--- src/rtl/mc_control_fsm_if.sv ---
// -----------------------------------------------------------------------------
// mc_control_fsm_if
// Bundles the decode inputs, ALU status and all control/status outputs of the
// multi-cycle MIPS-style control FSM.
//
// Signals
//   opcode   [5:0]  instruction[31:26] from the instruction register
//   funct    [5:0]  instruction[5:0]
//   flag            ALU zero flag
//   ALUSrcA         0 = PC, 1 = rego1
//   ALUSrcB  [1:0]  0 = rego2, 1 = const 4, 2 = sext imm, 3 = sext imm << 2
//   alu_op   [4:0]  ADD=0, SUB=1, AND=2, OR=3, SLT=4
//   ALURegWe        ALU result-latch enable
//   PCWrite, PCSource[1:0], IorD, MemRead, MemWrite, IRWrite,
//   MemtoReg, RegDst, RegWrite  datapath controls
//   state    [3:0]  current state code
//   illegal         one-cycle pulse on an unsupported opcode or funct
//
// Modports
//   master  the control FSM (consumes decode/status, drives controls)
//   slave   the datapath side (drives decode/status, consumes controls)
// -----------------------------------------------------------------------------
interface mc_control_fsm_if;
   logic [5:0] opcode;
   logic [5:0] funct;
   logic       flag;
   logic       ALUSrcA;
   logic [1:0] ALUSrcB;
   logic [4:0] alu_op;
   logic       ALURegWe;
   logic       PCWrite;
   logic [1:0] PCSource;
   logic       IorD;
   logic       MemRead;
   logic       MemWrite;
   logic       IRWrite;
   logic       MemtoReg;
   logic       RegDst;
   logic       RegWrite;
   logic [3:0] state;
   logic       illegal;

   modport master (
      input  opcode, funct, flag,
      output ALUSrcA, ALUSrcB, alu_op, ALURegWe, PCWrite, PCSource, IorD,
             MemRead, MemWrite, IRWrite, MemtoReg, RegDst, RegWrite, state, illegal
   );

   modport slave (
      output opcode, funct, flag,
      input  ALUSrcA, ALUSrcB, alu_op, ALURegWe, PCWrite, PCSource, IorD,
             MemRead, MemWrite, IRWrite, MemtoReg, RegDst, RegWrite, state, illegal
   );
endinterface

--- src/rtl/mc_control_fsm.sv ---
// -----------------------------------------------------------------------------
// mc_control_fsm
// Control unit of a multi-cycle MIPS-style processor. Sequences lw, sw,
// R-type (add/sub/and/or/slt), beq, j and addi through a 12-state FSM. All
// outputs are combinational decodes of the state register and the inputs.
//
// Ports
//   clk    rising-edge clock
//   rst_n  asynchronous active-low reset
//   bus    mc_control_fsm_if.master (decode inputs, ALU flag, control outputs)
//
// Configuration
//   BNE_EN  when defined, opcode 0x05 (bne) is decoded to BRANCH and takes the
//           branch on ~flag; when undefined, 0x05 is an illegal opcode.
// -----------------------------------------------------------------------------
module mc_control_fsm (
   input  logic             clk,
   input  logic             rst_n,
   mc_control_fsm_if.master bus
);

   // Opcodes
   localparam logic [5:0] OpRtype = 6'h00;
   localparam logic [5:0] OpJ     = 6'h02;
   localparam logic [5:0] OpBeq   = 6'h04;
`ifdef BNE_EN
   localparam logic [5:0] OpBne   = 6'h05;
`endif
   localparam logic [5:0] OpAddi  = 6'h08;
   localparam logic [5:0] OpLw    = 6'h23;
   localparam logic [5:0] OpSw    = 6'h2B;

   // R-type funct codes
   localparam logic [5:0] FnAdd = 6'h20;
   localparam logic [5:0] FnSub = 6'h22;
   localparam logic [5:0] FnAnd = 6'h24;
   localparam logic [5:0] FnOr  = 6'h25;
   localparam logic [5:0] FnSlt = 6'h2A;

   // ALU operation encoding
   localparam logic [4:0] AluAdd = 5'h00;
   localparam logic [4:0] AluSub = 5'h01;
   localparam logic [4:0] AluAnd = 5'h02;
   localparam logic [4:0] AluOr  = 5'h03;
   localparam logic [4:0] AluSlt = 5'h04;

   typedef enum logic [3:0] {
      StFetch  = 4'd0,
      StDecode = 4'd1,
      StMemAdr = 4'd2,
      StMemRd  = 4'd3,
      StMemWb  = 4'd4,
      StMemWr  = 4'd5,
      StExec   = 4'd6,
      StRwb    = 4'd7,
      StBranch = 4'd8,
      StJump   = 4'd9,
      StIExec  = 4'd10,
      StIwb    = 4'd11
   } state_e;

   state_e     r_state;
   state_e     w_state_nxt;
   // Cleared by reset, set on the first clock edge after release; the first
   // FETCH cycle starts on that edge, and all controls stay low until then.
   logic       r_run;

   logic       w_alu_src_a;
   logic [1:0] w_alu_src_b;
   logic [4:0] w_alu_op;
   logic       w_alu_reg_we;
   logic       w_pc_write;
   logic [1:0] w_pc_source;
   logic       w_iord;
   logic       w_mem_read;
   logic       w_mem_write;
   logic       w_ir_write;
   logic       w_mem_to_reg;
   logic       w_reg_dst;
   logic       w_reg_write;
   logic       w_illegal;

   // ---------------------------------------------------------------------------
   // State register
   // ---------------------------------------------------------------------------
   always_ff @(posedge clk or negedge rst_n) begin
      if (!rst_n) begin
         r_state <= StFetch;
         r_run   <= 1'b0;
      end else begin
         r_state <= w_state_nxt;
         r_run   <= 1'b1;
      end
   end

   // ---------------------------------------------------------------------------
   // Next-state and output decode
   // ---------------------------------------------------------------------------
   always_comb begin
      w_state_nxt  = StFetch;
      w_alu_src_a  = 1'b0;
      w_alu_src_b  = 2'd0;
      w_alu_op     = AluAdd;
      w_alu_reg_we = 1'b0;
      w_pc_write   = 1'b0;
      w_pc_source  = 2'd0;
      w_iord       = 1'b0;
      w_mem_read   = 1'b0;
      w_mem_write  = 1'b0;
      w_ir_write   = 1'b0;
      w_mem_to_reg = 1'b0;
      w_reg_dst    = 1'b0;
      w_reg_write  = 1'b0;
      w_illegal    = 1'b0;

      case (r_state)
         StFetch: begin
            w_mem_read  = 1'b1;
            w_ir_write  = 1'b1;
            w_alu_src_b = 2'd1;
            w_pc_write  = 1'b1;
            w_state_nxt = StDecode;
         end

         StDecode: begin
            // Precompute PC + (imm << 2) so BRANCH can use the latched target.
            w_alu_src_b  = 2'd3;
            w_alu_reg_we = 1'b1;
            case (bus.opcode)
               OpLw, OpSw: w_state_nxt = StMemAdr;
               OpRtype:    w_state_nxt = StExec;
               OpBeq:      w_state_nxt = StBranch;
`ifdef BNE_EN
               OpBne:      w_state_nxt = StBranch;
`endif
               OpJ:        w_state_nxt = StJump;
               OpAddi:     w_state_nxt = StIExec;
               default: begin
                  w_illegal   = 1'b1;
                  w_state_nxt = StFetch;
               end
            endcase
         end

         StMemAdr: begin
            w_alu_src_a  = 1'b1;
            w_alu_src_b  = 2'd2;
            w_alu_reg_we = 1'b1;
            if (bus.opcode == OpLw) begin
               w_state_nxt = StMemRd;
            end else if (bus.opcode == OpSw) begin
               w_state_nxt = StMemWr;
            end else begin
               w_state_nxt = StFetch;
            end
         end

         StMemRd: begin
            w_mem_read  = 1'b1;
            w_iord      = 1'b1;
            w_state_nxt = StMemWb;
         end

         StMemWb: begin
            w_reg_write  = 1'b1;
            w_mem_to_reg = 1'b1;
            w_state_nxt  = StFetch;
         end

         StMemWr: begin
            w_mem_write = 1'b1;
            w_iord      = 1'b1;
            w_state_nxt = StFetch;
         end

         StExec: begin
            w_alu_src_a  = 1'b1;
            w_alu_reg_we = 1'b1;
            w_state_nxt  = StRwb;
            case (bus.funct)
               FnAdd: w_alu_op = AluAdd;
               FnSub: w_alu_op = AluSub;
               FnAnd: w_alu_op = AluAnd;
               FnOr:  w_alu_op = AluOr;
               FnSlt: w_alu_op = AluSlt;
               default: begin
                  // Skip RWB so nothing reaches the register file.
                  w_illegal   = 1'b1;
                  w_state_nxt = StFetch;
               end
            endcase
         end

         StRwb: begin
            w_reg_write = 1'b1;
            w_reg_dst   = 1'b1;
            w_state_nxt = StFetch;
         end

         StBranch: begin
            w_alu_src_a = 1'b1;
            w_alu_op    = AluSub;
            w_pc_source = 2'd1;
`ifdef BNE_EN
            w_pc_write  = (bus.opcode == OpBne) ? ~bus.flag : bus.flag;
`else
            w_pc_write  = bus.flag;
`endif
            w_state_nxt = StFetch;
         end

         StJump: begin
            w_pc_source = 2'd2;
            w_pc_write  = 1'b1;
            w_state_nxt = StFetch;
         end

         StIExec: begin
            w_alu_src_a  = 1'b1;
            w_alu_src_b  = 2'd2;
            w_alu_reg_we = 1'b1;
            w_state_nxt  = StIwb;
         end

         StIwb: begin
            w_reg_write = 1'b1;
            w_state_nxt = StFetch;
         end

         default: w_state_nxt = StFetch;
      endcase

      // Held in FETCH with every control low during reset and until the first
      // edge after release.
      if (!r_run) begin
         w_state_nxt  = StFetch;
         w_alu_src_a  = 1'b0;
         w_alu_src_b  = 2'd0;
         w_alu_op     = AluAdd;
         w_alu_reg_we = 1'b0;
         w_pc_write   = 1'b0;
         w_pc_source  = 2'd0;
         w_iord       = 1'b0;
         w_mem_read   = 1'b0;
         w_mem_write  = 1'b0;
         w_ir_write   = 1'b0;
         w_mem_to_reg = 1'b0;
         w_reg_dst    = 1'b0;
         w_reg_write  = 1'b0;
         w_illegal    = 1'b0;
      end
   end

   assign bus.ALUSrcA  = w_alu_src_a;
   assign bus.ALUSrcB  = w_alu_src_b;
   assign bus.alu_op   = w_alu_op;
   assign bus.ALURegWe = w_alu_reg_we;
   assign bus.PCWrite  = w_pc_write;
   assign bus.PCSource = w_pc_source;
   assign bus.IorD     = w_iord;
   assign bus.MemRead  = w_mem_read;
   assign bus.MemWrite = w_mem_write;
   assign bus.IRWrite  = w_ir_write;
   assign bus.MemtoReg = w_mem_to_reg;
   assign bus.RegDst   = w_reg_dst;
   assign bus.RegWrite = w_reg_write;
   assign bus.state    = r_state;
   assign bus.illegal  = w_illegal;

endmodule

--- src/flat_wrapper.sv ---
// flat-port wrapper written by rule: the top's interface ports become plain ports
module mc_control_fsm_flat 
  (clk, rst_n, bus_opcode, bus_funct, bus_flag, bus_ALUSrcA, bus_ALUSrcB, bus_alu_op, bus_ALURegWe, bus_PCWrite, bus_PCSource, bus_IorD, bus_MemRead, bus_MemWrite, bus_IRWrite, bus_MemtoReg, bus_RegDst, bus_RegWrite, bus_state, bus_illegal);
  mc_control_fsm_if bus_i ();
  input  logic clk;
  input  logic rst_n;
  input wire logic [$bits(bus_i.opcode)-1:0] bus_opcode;
  input wire logic [$bits(bus_i.funct)-1:0] bus_funct;
  input wire logic [$bits(bus_i.flag)-1:0] bus_flag;
  output wire logic [$bits(bus_i.ALUSrcA)-1:0] bus_ALUSrcA;
  output wire logic [$bits(bus_i.ALUSrcB)-1:0] bus_ALUSrcB;
  output wire logic [$bits(bus_i.alu_op)-1:0] bus_alu_op;
  output wire logic [$bits(bus_i.ALURegWe)-1:0] bus_ALURegWe;
  output wire logic [$bits(bus_i.PCWrite)-1:0] bus_PCWrite;
  output wire logic [$bits(bus_i.PCSource)-1:0] bus_PCSource;
  output wire logic [$bits(bus_i.IorD)-1:0] bus_IorD;
  output wire logic [$bits(bus_i.MemRead)-1:0] bus_MemRead;
  output wire logic [$bits(bus_i.MemWrite)-1:0] bus_MemWrite;
  output wire logic [$bits(bus_i.IRWrite)-1:0] bus_IRWrite;
  output wire logic [$bits(bus_i.MemtoReg)-1:0] bus_MemtoReg;
  output wire logic [$bits(bus_i.RegDst)-1:0] bus_RegDst;
  output wire logic [$bits(bus_i.RegWrite)-1:0] bus_RegWrite;
  output wire logic [$bits(bus_i.state)-1:0] bus_state;
  output wire logic [$bits(bus_i.illegal)-1:0] bus_illegal;
  assign bus_i.opcode = bus_opcode;
  assign bus_i.funct = bus_funct;
  assign bus_i.flag = bus_flag;
  assign bus_ALUSrcA = bus_i.ALUSrcA;
  assign bus_ALUSrcB = bus_i.ALUSrcB;
  assign bus_alu_op = bus_i.alu_op;
  assign bus_ALURegWe = bus_i.ALURegWe;
  assign bus_PCWrite = bus_i.PCWrite;
  assign bus_PCSource = bus_i.PCSource;
  assign bus_IorD = bus_i.IorD;
  assign bus_MemRead = bus_i.MemRead;
  assign bus_MemWrite = bus_i.MemWrite;
  assign bus_IRWrite = bus_i.IRWrite;
  assign bus_MemtoReg = bus_i.MemtoReg;
  assign bus_RegDst = bus_i.RegDst;
  assign bus_RegWrite = bus_i.RegWrite;
  assign bus_state = bus_i.state;
  assign bus_illegal = bus_i.illegal;
  mc_control_fsm u_core (.clk(clk), .rst_n(rst_n), .bus(bus_i));
endmodule
--- config.mk ---
export PLATFORM = ihp-sg13g2
export DESIGN_NAME = mc_control_fsm_flat
export DESIGN_NICKNAME = d
export VERILOG_FILES = /design/src/rtl/mc_control_fsm_if.sv /design/src/rtl/mc_control_fsm.sv /design/src/flat_wrapper.sv
export SDC_FILE = /design/constraint.sdc
export NUM_CORES = 1
export LEC_CHECK = 0
export ABC_AREA = 1
export BUFFER_PORTS_ARGS = -buffer_cell sg13g2_buf_4
export CAP_MARGIN = 20
export CORE_AREA = 22 22 85 88
export DETAILED_ROUTE_END_ITERATION = 8
export DIE_AREA = 0 0 107 110
export GPL_TIMING_DRIVEN = 0
export HOLD_SLACK_MARGIN = 0.02
export PLACE_DENSITY_LB_ADDON = 0.15
export SLEW_MARGIN = 20
export SYNTH_ARGS = -nofsm -noshare
export SYNTH_HDL_FRONTEND = slang
export SYNTH_SLANG_ARGS = --single-unit
--- constraint.sdc ---
create_clock -name clk -period 1.3 [get_ports clk]
set_input_delay 0.13 -clock clk [delete_from_list [all_inputs] [get_ports clk]]
set_output_delay 0.13 -clock clk [all_outputs]
set_load 0.02 [all_outputs]
--- ihp-sg13g2_excerpts/config.mk ---
# Excerpt of ihp-sg13g2/config.mk
# The design's config.mk overrides what is set with ?=.
export DONT_USE_CELLS += \
sg13g2_lgcp_1 \
sg13g2_sighold \
sg13g2_slgcp_1 \
sg13g2_dfrbp_2
export IO_PLACER_V ?= Metal2
export IO_PLACER_H ?= Metal3
export CORE_MARGIN ?= 17.5
export PLACE_DENSITY ?= 0.65
export MIN_ROUTING_LAYER    ?= Metal2
export MAX_ROUTING_LAYER    ?= Metal5
--- ihp-sg13g2_excerpts/tech.lef ---
# Excerpt of ihp-sg13g2/lef/sg13g2_tech.lef
LAYER Metal1
  TYPE ROUTING ;
  DIRECTION HORIZONTAL ;
  PITCH 0.42 ;
  WIDTH 0.16 ;
END Metal1
LAYER Metal2
  TYPE ROUTING ;
  DIRECTION VERTICAL ;
  PITCH 0.48 ;
  WIDTH 0.20 ;
END Metal2
LAYER Metal3
  TYPE ROUTING ;
  DIRECTION HORIZONTAL ;
  PITCH 0.42 ;
  WIDTH 0.20 ;
END Metal3
LAYER Metal4
  TYPE ROUTING ;
  DIRECTION VERTICAL ;
  PITCH 0.48 ;
  WIDTH 0.20 ;
END Metal4
LAYER Metal5
  TYPE ROUTING ;
  DIRECTION HORIZONTAL ;
  PITCH 0.42 ;
  WIDTH 0.20 ;
END Metal5
# Excerpt of ihp-sg13g2/lef/sg13g2_stdcell.lef
SITE CoreSite
  CLASS CORE ;
  SIZE 0.48 BY 3.78 ;
END CoreSite
--- ihp-sg13g2_excerpts/setRC.tcl ---
# Excerpt of ihp-sg13g2/setRC.tcl
# Resistance in kohm and capacitance in pF, per um of wire. Final timing uses extracted values instead.
set_layer_rc -layer Metal2 -resistance 2.53519E-03 -capacitance 1.69121E-04
set_layer_rc -layer Metal3 -resistance 1.54329E-03 -capacitance 1.82832E-04
set_layer_rc -layer Metal4 -resistance 6.31424E-04 -capacitance 1.66454E-04
set_layer_rc -layer Metal5 -resistance 6.84051E-04 -capacitance 8.57431E-05
set_wire_rc -signal -resistance 2.07259E-03 -capacitance 1.73072E-04
set_wire_rc -clock -resistance 2.48603E-03 -capacitance 1.44812E-04
--- ihp-sg13g2_excerpts/cells.lib ---
/* Excerpt of the cell library that the flow read, with its values unchanged. It holds, for a
   selection of cell families, the type with the most total area after synthesis of the first run.
   It also covers part of the worst setup path after synthesis of the first run. Some of that path's
   arcs have their delay table, with only the index points near the path's slews and loads. Further
   tables are examples, with their first few index points only. Other cells, attributes and tables
   are omitted. */
/* ihp-sg13g2/lib/sg13g2_stdcell_typ_1p20V_25C.lib */
library (sg13g2_stdcell_typ_1p20V_25C) {
  delay_model : table_lookup;
  capacitive_load_unit (1,pf);
  leakage_power_unit : "1pW";
  time_unit : "1ns";
  voltage_unit : "1V";
  nom_temperature : 25;
  nom_voltage : 1.2;
  operating_conditions (sg13g2_stdcell_typ_1p20V_25C) {
    process : 1;
    temperature : 25;
    voltage : 1.2;
  }
  lu_table_template (TIMING_DELAY_7x7ds1) {
    variable_1 : input_net_transition;
    variable_2 : total_output_net_capacitance;
  }
  power_lut_template (passive_POWER_7x1ds1) {
    variable_1 : input_transition_time;
  }
  cell (sg13g2_dfrbpq_1) {
    area : 48.9888;
    cell_leakage_power : 510.516;
    pin (Q) {
      direction : "output";
      function : "IQ";
      timing () {
        related_pin : "CLK";
        timing_sense : non_unate;
        timing_type : rising_edge;
        cell_rise (TIMING_DELAY_7x7ds1) {
          index_1 ("0.0186, 0.0966");
          index_2 ("0.039, 0.0648");
          values ( \
            "0.264872, 0.336742", \
            "0.303134, 0.374646" \
          );
        }
      }
    }
    pin (CLK) {
      direction : "input";
      capacitance : 0.00276968;
      rise_capacitance : 0.00296935;
      fall_capacitance : 0.00253673;
      internal_power () {
        rise_power (passive_POWER_7x1ds1) {
          index_1 ("0.0186, 0.0966");
          values ( \
            "0.0110468, 0.0106605" \
          );
        }
      }
    }
    pin (D) {
      direction : "input";
      capacitance : 0.00141962;
      rise_capacitance : 0.00140953;
      fall_capacitance : 0.00142972;
    }
    pin (RESET_B) {
      direction : "input";
      capacitance : 0.00508666;
      rise_capacitance : 0.00509659;
      fall_capacitance : 0.00507838;
    }
    ff (IQ,IQN) {
      clear : "RESET_B'";
      clocked_on : "CLK";
      next_state : "D";
    }
  }
  cell (sg13g2_inv_2) {
    area : 7.2576;
    pin (Y) {
      direction : "output";
      function : "!(A)";
      timing () {
        related_pin : "A";
        timing_sense : negative_unate;
        timing_type : combinational;
        cell_fall (TIMING_DELAY_7x7ds1) {
          index_1 ("0.174, 0.3294");
          index_2 ("0.001, 0.0468");
          values ( \
            "0.0429622, 0.15119", \
            "0.0539328, 0.201876" \
          );
        }
      }
    }
    pin (A) {
      direction : "input";
      capacitance : 0.00567488;
      rise_capacitance : 0.0057764;
      fall_capacitance : 0.00557335;
    }
  }
  cell (sg13g2_nand2_1) {
    area : 7.2576;
    cell_leakage_power : 81.2456;
    pin (Y) {
      direction : "output";
      function : "!(A*B)";
      timing () {
        related_pin : "A";
        timing_sense : negative_unate;
        timing_type : combinational;
        cell_fall (TIMING_DELAY_7x7ds1) {
          index_1 ("0.0186, 0.0966, 0.174");
          index_2 ("0.001, 0.0234, 0.039");
          values ( \
            "0.0301493, 0.124142, 0.187883", \
            "0.0529312, 0.165599, 0.230177", \
            "0.0657727, 0.201198, 0.27019" \
          );
        }
      }
    }
    pin (A) {
      direction : "input";
      capacitance : 0.00288593;
      rise_capacitance : 0.00292764;
      fall_capacitance : 0.00284422;
    }
    pin (B) {
      direction : "input";
      capacitance : 0.00297812;
      rise_capacitance : 0.00309603;
      fall_capacitance : 0.0028602;
    }
  }
  cell (sg13g2_nor2_1) {
    area : 7.2576;
    cell_leakage_power : 82.9235;
    pin (Y) {
      direction : "output";
      function : "!(A+B)";
      timing () {
        related_pin : "B";
        timing_sense : negative_unate;
        timing_type : combinational;
        cell_rise (TIMING_DELAY_7x7ds1) {
          index_1 ("0.0966, 0.174, 0.3294");
          index_2 ("0.001, 0.0234");
          values ( \
            "0.0583183, 0.203188", \
            "0.0706742, 0.236449", \
            "0.0875366, 0.294866" \
          );
        }
      }
    }
    pin (A) {
      direction : "input";
      capacitance : 0.00304068;
      rise_capacitance : 0.00301218;
      fall_capacitance : 0.00306918;
    }
    pin (B) {
      direction : "input";
      capacitance : 0.00291906;
      rise_capacitance : 0.00299277;
      fall_capacitance : 0.00284534;
    }
  }
}
==> The excerpt's cells in the synthesized netlist of the first run <==
{ "synth_cell_usage": {"columns": ["lib_cell", "count", "total_area_um2"], "rows": [
  ["dfrbpq_1", 5, 244.9],
  ["nand2_1", 22, 159.7],
  ["nor2_1", 15, 108.9],
  ["inv_2", 11, 79.8],
  ["other types (18)", 68, 636.8],
  ["total", 121, 1230.1]
]} }

==> Slew, load and delay along the worst setup path after synthesis of the first run <==
No wires, ideal clock.
{ "synth_launch": {"path_kind": "register to output", "launch_clock_arrival_ns": 0.0000} }
{ "synth_arcs": {"columns": ["lib_cell", "pins", "edge_in_out", "input_transition_ns", "fanout", "load_pF", "cell_delay_ns", "t_out_ns"], "rows": [
  ["dfrbpq_1", "CLK to Q", "rise to rise", 0.0000, 5, 0.0430, 0.2668, 0.2668],
  ["inv_2", "A to Y", "rise to fall", 0.1815, 3, 0.0114, 0.0684, 0.3352],
  ["nor2_2", "B to Y", "fall to rise", 0.0496, 3, 0.0091, 0.0658, 0.4011],
  ["nand2_1", "A to Y", "rise to fall", 0.0649, 4, 0.0144, 0.1066, 0.5077],
  ["nor2_1", "B to Y", "fall to rise", 0.0974, 2, 0.0223, 0.1962, 0.7039],
  ["nand2b_1", "A_N to Y", "rise to rise", 0.2013, 1, 0.0200, 0.1686, 0.8724]
]} }
{ "synth_path_end": {"arrival_ns": 0.8724, "required_ns": 1.1700, "slack_ns": 0.2976} }

==> metrics, run 1 <==
1st-iter DRT viols=16; Placer Congestion=0.486; Die Width=107 um; first-pass GRT wire length=5340 um; Clock Power Share=20.7%; Register-to-Register Path Depth=8; DP Area=1760 um2; top post-synthesis cells by area=dfrbpq_1 (20%), nand2_1 (13%), nor2_1 (8.9%); fin crit share=89.9%; Ant. Diodes=0; Post-CTS Resized=0; status=completed; CP Data Required Time=1.17 ns; Tap Cells=0; Worst slew margin=94.3%; largest family of logic cells by synthesized area=simple AND/OR/NAND/NOR gates; multiplexer area fraction after synthesis=0%; most frequent cell after synthesis=nand2_1; area leader, netlist=dfrbpq_1; LEAKAGE=152 nW; endpoints failing hold=0; Post-Syn Area per Cell=10.2 um2; Synth Instances=121; TritonCTS buffer count=3; capturing element type of the critical path=output port; Routed Wire Length=3200 um; largest net degree at the start of global routing=8; main flop type after synthesis=dfrbpq_1; initial antenna violation count=0; design area=1810 um2; post-synth cell types=22; fraction of layout cells with a size suffix above 1=40.9%; crit path launch=u_core.bus.state[3]$_DFF_PN0_; simple-gate area share of the yosys netlist=56.9%; H-tree depth=1; IR drop worst, VDD=5.66 mV; #FFs+latches synth=5; Worst Path Class, Setup=flip-flop to output port; max-fanout violation count=0; post-synthesis xor/xnor area fraction=1.18%; residual DRC count=0; root buffer cell=buf_2; final setup skew=0.000308 ns; core area=4040 um2; num ports=39; Combinational Power Share=27.8%; Via density=5.02; FF-to-FF Start=u_core.bus.state[3]$_DFF_PN0_; Commonest cells post-synth=nand2_1 (22), nor2_1 (15), inv_1 (11), inv_2 (11); CP max FO=5; Metal2 WL=1790 um; Sequential Power Share=51.5%; Reg2Reg Setup Slack=0.34 ns; Routed Metal3 length=1410 um; Initial Utilization=30.4%; Die Height=110 um; Slew @ Worst Pin=0.142 ns; post-synth top area share=19.9%; CTS clk-pin slew, worst paths=0.04 ns; switching share of power=24.3%; via count=824; RSZ-0062 raised after global routing=no; Tmin final=1.17 ns; Mapped Area=1230 um2; CP Data Arrival Time=1.04 ns; vias in the first global route=900; sequential area share after synthesis=19.9%; final net count=180; routed wl Metal4=0 um; Clock Latency Late Sink=0.14 ns; FF-to-FF End=u_core.bus.state[0]$_DFF_PN0_; Final Power=0.000419 W; area grow syn2layout=46.9%; DR WL/cell=19.5 um; clk buf depth=2; Setup crit start kind=flip-flop; Final Util=44.7%; Hold Path Class=input pin to asynchronous set/reset pin; Int Power=0.000317 W; FMAX=856 MHz; Clock Sinks=5; GR Overflow Total=0; Synth Warn #=1; sw power=0.000102 W; row count=17; Detailed Place HPWL=2790 um; CTS tree=done; pwr dens=232 nW/um2; Max Cap Violations=0; first-pass detailed-route iteration total=4; compound-gate portion of the synthesized area=8.25%; Port Buffers=36; antenna viol nets, final=0; final setup violation count=0; gr usage total=4.09%; DIE AREA=11800 um2; max-slew violations=0; Setup TNS Final=0 ns
## how the worst max path moves through the flow
stage                        to  slack, ns  cells past startpoint
floorplan           bus_PCWrite       0.30                      5
global placement    bus_illegal       0.25                      8
detailed placement  bus_illegal       0.24                      8
CTS                 bus_illegal       0.07                      8
global route        bus_illegal       0.02                      8
finish              bus_illegal       0.13                      8
## sequential cells by signal, indices dropped and copies added, names as in the netlist
| signal | cells |
|---|---|
| u_core.r_run | 1 |
| u_core.bus.state | 4 |
## cells by family (layout without fill, tap and decap cells)
| family | count (synthesis) | in the layout |
|---|---|---|
| xor gates and xnor gates | 1 | 1 |
| and+or+nand+nor | 79 | 79 |
| other | 2 | 3 |
| DFF | 5 | 5 |
| buffers and inverters | 24 | 66 |
| AOI/OAI and AO/OA | 10 | 10 |
## power groups by stage
stage | combinational [W] | clock (W) | sequential [W]
4_1_cts | 0.000118 | 0.0000908 | 0.000216
2_1_floorplan | 0.0000560 | 0 | 0.000219
3_5_place_dp | 0.000117 | 0 | 0.000218
6_report | 0.000116 | 0.0000866 | 0.000216
3_3_place_gp | 0.000116 | 0 | 0.000218
5_1_grt | 0.000129 | 0.0000986 | 0.000216
## stage by stage
stage	hold slack, ns	cells	worst slack (ns)
after floorplan	0.227	122	0.298
after global placement	0.325	158	0.250
after detailed placement	0.326	158	0.245
after CTS	0.173	162	0.0733
after global routing	0.162	164	0.0156
final	0.178	164	0.131
## critical path: stages, from the launching register on
cell and delay (ns):
dfrbpq_1 0.24, nor2_2 0.11, inv_2 0.05, nor2_2 0.07, nand2_2 0.09, nor2_2 0.06
o21ai_1 0.05, o21ai_1 0.10, buf_4 0.13
## area by class of cell
class / instances / area [um2]
fill: 261 / 2230
clock buffer: 3 / 27.2
multi-input combinational: 90 / 816
tie: 3 / 21.8
inverter: 22 / 140
sequential: 5 / 245
timing repair buffer: 38 / 537
clock inverter: 1 / 5.44
buffer: 2 / 14.5
## per-layer routing
metal	global-route usage, %	part of all wire [%]
Metal5	0	0
Metal4	0	0
Metal3	6.11	44
Metal2	10.7	56
## cells in the final DEF (no fill, tap or decap), drive strengths merged
master	instances
a21o	2
a21oi	2
a22oi	2
buf	43
dfrbpq	5
inv	23
nand2	26
nand2b	6
nand3	9
nand4	1
nor2	24
nor2b	5
nor3	8
o21ai	4
tiehi	1
tielo	2
xor2	1
## repair_timing
action | CTS | global route
hold buffers | 0 | 0
endpoints found under the setup margin | 0 | 1
setup buffers | 0 | 2
Note: power is estimated with default switching activity, not from simulation.
==> run 2: changes to the inputs <==
ABC_AREA = unset   (was 1)
TNS_END_PERCENT = 1   (was unset)
==> metrics, run 2 <==
first-pass detailed-route iteration total=4; Max Cap Violations=0; post-synth top area share=20.5%; Mapped Area=1200 um2; CP dominant cell by count=buf_1; Clock Sinks=5; CTS clk-pin slew, worst paths=0.03 ns; post-synth cell types=30; final setup skew=0.0000516 ns; Crit-path slowest cell=dfrbpq_2; core area=4040 um2; Final Power=0.000431 W; crit path launch=u_core.bus.state[2]$_DFF_PN0_; root buffer cell=buf_2; final setup violation count=0; slowest stage delay, CP=0.20 ns; GR Overflow Total=0; Synth Warn #=1; largest net degree at the start of global routing=9; RSZ-0062 raised after global routing=yes; area grow syn2layout=59.5%; final net count=172; FF-to-FF Start=u_core.bus.state[0]$_DFF_PN0_; LEAKAGE=144 nW; Routed Wire Length=3790 um; via count=895; 1st-iter DRT viols=73; main flop type after synthesis=dfrbpq_1; CTS Hold Bufs=0; Detailed Place HPWL=3120 um; gr usage total=4.60%; pwr dens=226 nW/um2; area leader, netlist=dfrbpq_1; Die Width=107 um; fin crit share=91.5%; Tmin final=1.19 ns; setup ws final=0.111 ns; pre-CTS setup slack=-0.0249 ns; Synth Instances=103; Die Height=110 um; max-slew violations=0; residual DRC count=0; Setup crit start kind=flip-flop; DIE AREA=11800 um2; IR drop worst, VDD=2.28 mV; first-pass GRT wire length=5980 um; num ports=39; max-fanout violation count=0; CTS tree=done; initial antenna violation count=0; vias in the first global route=930; row count=17; fraction of layout cells with a size suffix above 1=34.6%; Slew @ Worst Pin=0.332 ns; CP max FO=8; sequential area share after synthesis=20.5%; Commonest cells post-synth=nor3_1 (13), nor2_1 (8), inv_1 (7); Hold Path Class=input pin to asynchronous set/reset pin; H-tree depth=1; Multi-input gate area=875 um2; CP bufs+invs=4; Placer Congestion=0.504; clk buf depth=2; CP cell instances=buf_8, nor2b_2, buf_1, buf_1, nand3_1, a21oi_1, buf_4; Worst slew margin=86.8%; commonest cells after routing, fill and taps aside=buf_4 (36), buf_1 (12), nor3_1 (11); commonest non-fill, non-tap cell in the layout=buf_4; Hold WS=0.181 ns; register area=247 um2; TritonCTS buffer count=3; Ant. Diodes=0; FMAX=841 MHz; Initial Utilization=29.6%; Worst Path Class, Setup=flip-flop to output port; Post-Syn Area per Cell=11.6 um2; CP Data Required Time=1.17 ns; top post-synthesis cells by area=dfrbpq_1 (20%), nor3_1 (9.9%), a221oi_1 (4.9%); Tap Cells=0; max FFs per register=4; fill count=265; Port Buffers=36; #FFs+latches synth=5; endpoints failing hold=0; antenna viol nets, final=0; CP Data Arrival Time=1.06 ns; cell family with most CP delay=buffers and inverters; Clock Latency Late Sink=0.14 ns; capturing element type of the critical path=output port; DR WL/cell=24.3 um; most frequent cell after synthesis=nor3_1; Via density=5.74; status=completed
-- run 2: changes by cell type in the layout (fill, tap and decap cells not counted), sizes merged, moves of 2 or more --
| cell | delta |
|---|---|
| nor4 | +6 |
| a221oi | +4 |
| or2 | +4 |
| o21ai | +2 |
| a21oi | +4 |
| nand2 | -21 |
| inv | -15 |
| and2 | +2 |
| nand4 | +2 |
| nor3 | +5 |
| nand3 | -7 |
| buf | +14 |
| nor2 | -16 |
| nand3b | +2 |
-- run 2: cells by family after synthesis --
logic type | share of synthesized area (%)
buffers and inverters | 8.35
other | 1.21
multiplexers | 1.52
flip-flops | 20.5
AND/OR/NAND/NOR | 47.0
XOR/XNOR | 2.43
AO/OA/AOI/OAI | 19.0
-- run 2: power breakdown --
part	total [W]	internal, W	switching [W]
Sequential	0.000217	0.000212	0.00000505
Clock	0.0000846	0.0000475	0.0000370
Combinational	0.000129	0.0000639	0.0000653
Total	0.000431	0.000323	0.000107
-- run 2: per-stage QoR --
stage          cells  area [um2]  TNS (ns)  util [%]
2_1_floorplan    104        1200         0         -
3_3_place_gp     140        1730         0      42.7
3_5_place_dp     144        1750   -0.0272      43.4
4_1_cts          152        1830         0      45.3
5_1_grt          156        1910  -0.00301      47.2
6_report         156        1910         0      47.2
-- run 2: worst reg2reg max path: cells and delay by family (launching register included) --
kind / cells / stage delay (ns)
buf+inv: 2 / 0.29
simple gates: 2 / 0.21
flops: 1 / 0.25
compound gates: 2 / 0.21
-- run 2: path summary, 6_finish.rpt --
kind | endpoint | slack [ns] | depth (start not counted)
hold reg to reg | u_core.bus.state[3]$_DFF_PN0_ | 0.39 | 2
min in group clk | u_core.bus.state[3]$_DFF_PN0_ | 0.26 | 4
setup / recovery | bus_RegWrite | 0.11 | 7
hold / removal | u_core.bus.state[2]$_DFF_PN0_ | 0.18 | 1
max in group asynchronous | u_core.r_run$_DFF_PN0_ | 1.10 | 1
setup reg to reg | u_core.bus.state[1]$_DFF_PN0_ | 0.21 | 6
-- run 2: routing by layer --
metal	track usage, %	up-vias	routed length [um]
Metal1	-	474	-
Metal2	11.5	412	2020
Metal3	7.36	9	1720
Metal4	0	0	45
Metal5	0	-	0
-- run 2: layout make-up --
cell class / instances / area share [%]
Buffer: 5 / 2.00
Clock buffer: 3 / 1.43
Clock inverter: 1 / 0.285
Inverter: 7 / 2.00
Multi-Input combinational cell: 83 / 45.9
Sequential cell: 5 / 12.9
Tie cell: 3 / 1.14
Timing Repair Buffer: 49 / 34.3
-- run 2: what timing repair did --
action,4_1_cts,5_1_grt
gates resized for setup,4,11
endpoints found under the setup margin,7,13
pin swaps,2,3
setup buffers,4,5
==> run 3: changes to the inputs <==
RECOVER_POWER = 25   (was unset)
==> metrics, run 3 (synthesized netlist as in run 2, its figures left out) <==
max FFs per register=4; TritonCTS buffer count=3; Crit-path slowest cell=dfrbpq_1; final setup violation count=0; register area=247 um2; Initial Utilization=29.6%; FMAX=842 MHz; Register-to-Register Path Depth=6; Ant. Diodes=0; Worst slew margin=86.8%; cell family with most CP delay=simple AND/OR/NAND/NOR gates; max-fanout violation count=0; max-slew violations=0; Tmin final=1.19 ns; via count=900; row count=17; Worst Path Class, Setup=flip-flop to output port; clk buf depth=2; commonest cells after routing, fill and taps aside=buf_4 (35), buf_1 (13), nor3_1 (11); CTS clk-pin slew, worst paths=0.03 ns; final net count=172; H-tree depth=1; fill count=266; Port Buffers=36; Metal2 WL=1990 um; fin crit share=91.3%; CP Data Required Time=1.17 ns; residual DRC count=0; root buffer cell=buf_2; CTS tree=done; first-pass detailed-route iteration total=4; Setup crit end=bus_illegal; Reg2Reg Setup Slack=0.21 ns; Clock Latency Late Sink=0.14 ns; pre-CTS setup slack=-0.0249 ns; FF-to-FF Start=u_core.bus.state[0]$_DFF_PN0_; setup ws final=0.113 ns; endpoints failing hold=0; crit path launch=u_core.bus.state[1]$_DFF_PN0_; largest net degree at the start of global routing=9; antenna viol nets, final=0; area grow syn2layout=58.9%; status=completed; core area=4040 um2; CP bufs+invs=3; Routed Metal3 length=1730 um; Multi-input gate area=875 um2; num ports=39; Max Cap Violations=0; Setup crit start kind=flip-flop; pwr dens=226 nW/um2; CTS Hold Bufs=0; 1st-iter DRT viols=73; initial antenna violation count=0; FF-to-FF End=u_core.bus.state[1]$_DFF_PN0_; Slew @ Worst Pin=0.332 ns; highest metal used=Metal4; gr usage total=4.60%; RSZ-0062 raised after global routing=yes; Die Height=110 um; Placer Congestion=0.504; CP Data Arrival Time=1.06 ns; commonest non-fill, non-tap cell in the layout=buf_4; final setup skew=0.000317 ns; LEAKAGE=145 nW; Tap Cells=0; CP cell instances=buf_2, buf_4, nand2b_2, nor3_2, nand3b_1, o21ai_1, buf_4; first-pass GRT wire length=5980 um; Setup TNS Final=0 ns; Via density=5.77; slowest stage delay, CP=0.20 ns; Routed Wire Length=3770 um; CP max FO=8; Clock Sinks=5; fraction of layout cells with a size suffix above 1=34.0%; CP dominant cell by count=buf_4; DIE AREA=11800 um2; IR drop worst, VDD=2.28 mV; capturing element type of the critical path=output port; routed wl Metal4=58 um; Die Width=107 um; GR Overflow Total=0; Hold Path Class=input pin to asynchronous set/reset pin; Detailed Place HPWL=3120 um; critical path depth in cells=7; DR WL/cell=24.2 um; vias in the first global route=930
==> run 3: cell types whose count changed in the layout (fill, tap and decap cells not counted) <==
cell / delta
buf_1: +1
buf_4: -1
==> run 3: metrics by stage <==
| stage | hold WS, ns | utilization (%) | total power, W | cells | instance area, um2 |
|---|---|---|---|---|---|
| 2_1_floorplan | 0.227 | - | 0.000275 | 104 | 1200 |
| 6_report | 0.250 | 47.0 | 0.000429 | 156 | 1900 |
| 3_5_place_dp | 0.329 | 43.4 | 0.000342 | 144 | 1750 |
| 3_3_place_gp | 0.326 | 42.7 | 0.000340 | 140 | 1730 |
| 4_1_cts | 0.177 | 45.3 | 0.000431 | 152 | 1830 |
| 5_1_grt | 0.247 | 47.0 | 0.000457 | 156 | 1900 |
==> run 3: area by class of cell <==
type,count,area share [%]
Clock buffer,3,1.43
Inverter,7,2.01
Sequential cell,5,13.0
Tie cell,3,1.15
Clock inverter,1,0.287
Multi-Input combinational cell,83,46.0
Timing Repair Buffer,49,34.1
Buffer,5,2.01
==> run 3: report_power, final <==
part	internal (W)	switching (W)
clock network	0.0000475	0.0000366
logic	0.0000629	0.0000652
registers	0.000212	0.00000499
==> run 3: repair_timing <==
action / CTS / global route
setup endpoints to repair: 7 / 13
resized for setup: 4 / 11
setup buffers: 4 / 5
pin swaps: 2 / 3
==> run 3: how the worst min path moves through the flow <==
stage	cells after the start	slack [ns]	to	from
global route	1	0.25	u_core.bus.state[2]$_DFF_PN0_	rst_n
finish	1	0.25	u_core.bus.state[2]$_DFF_PN0_	rst_n
global placement	1	0.33	u_core.bus.state[2]$_DFF_PN0_	rst_n
detailed placement	1	0.33	u_core.bus.state[2]$_DFF_PN0_	rst_n
floorplan	0	0.23	u_core.bus.state[0]$_DFF_PN0_	rst_n
CTS	1	0.18	u_core.bus.state[2]$_DFF_PN0_	rst_n
==> run 3: per-layer routing <==
layer	vias up	track usage [%]
Metal1	474	-
Metal2	413	11.5
Metal3	13	7.36
Metal4	0	0
Metal5	-	0
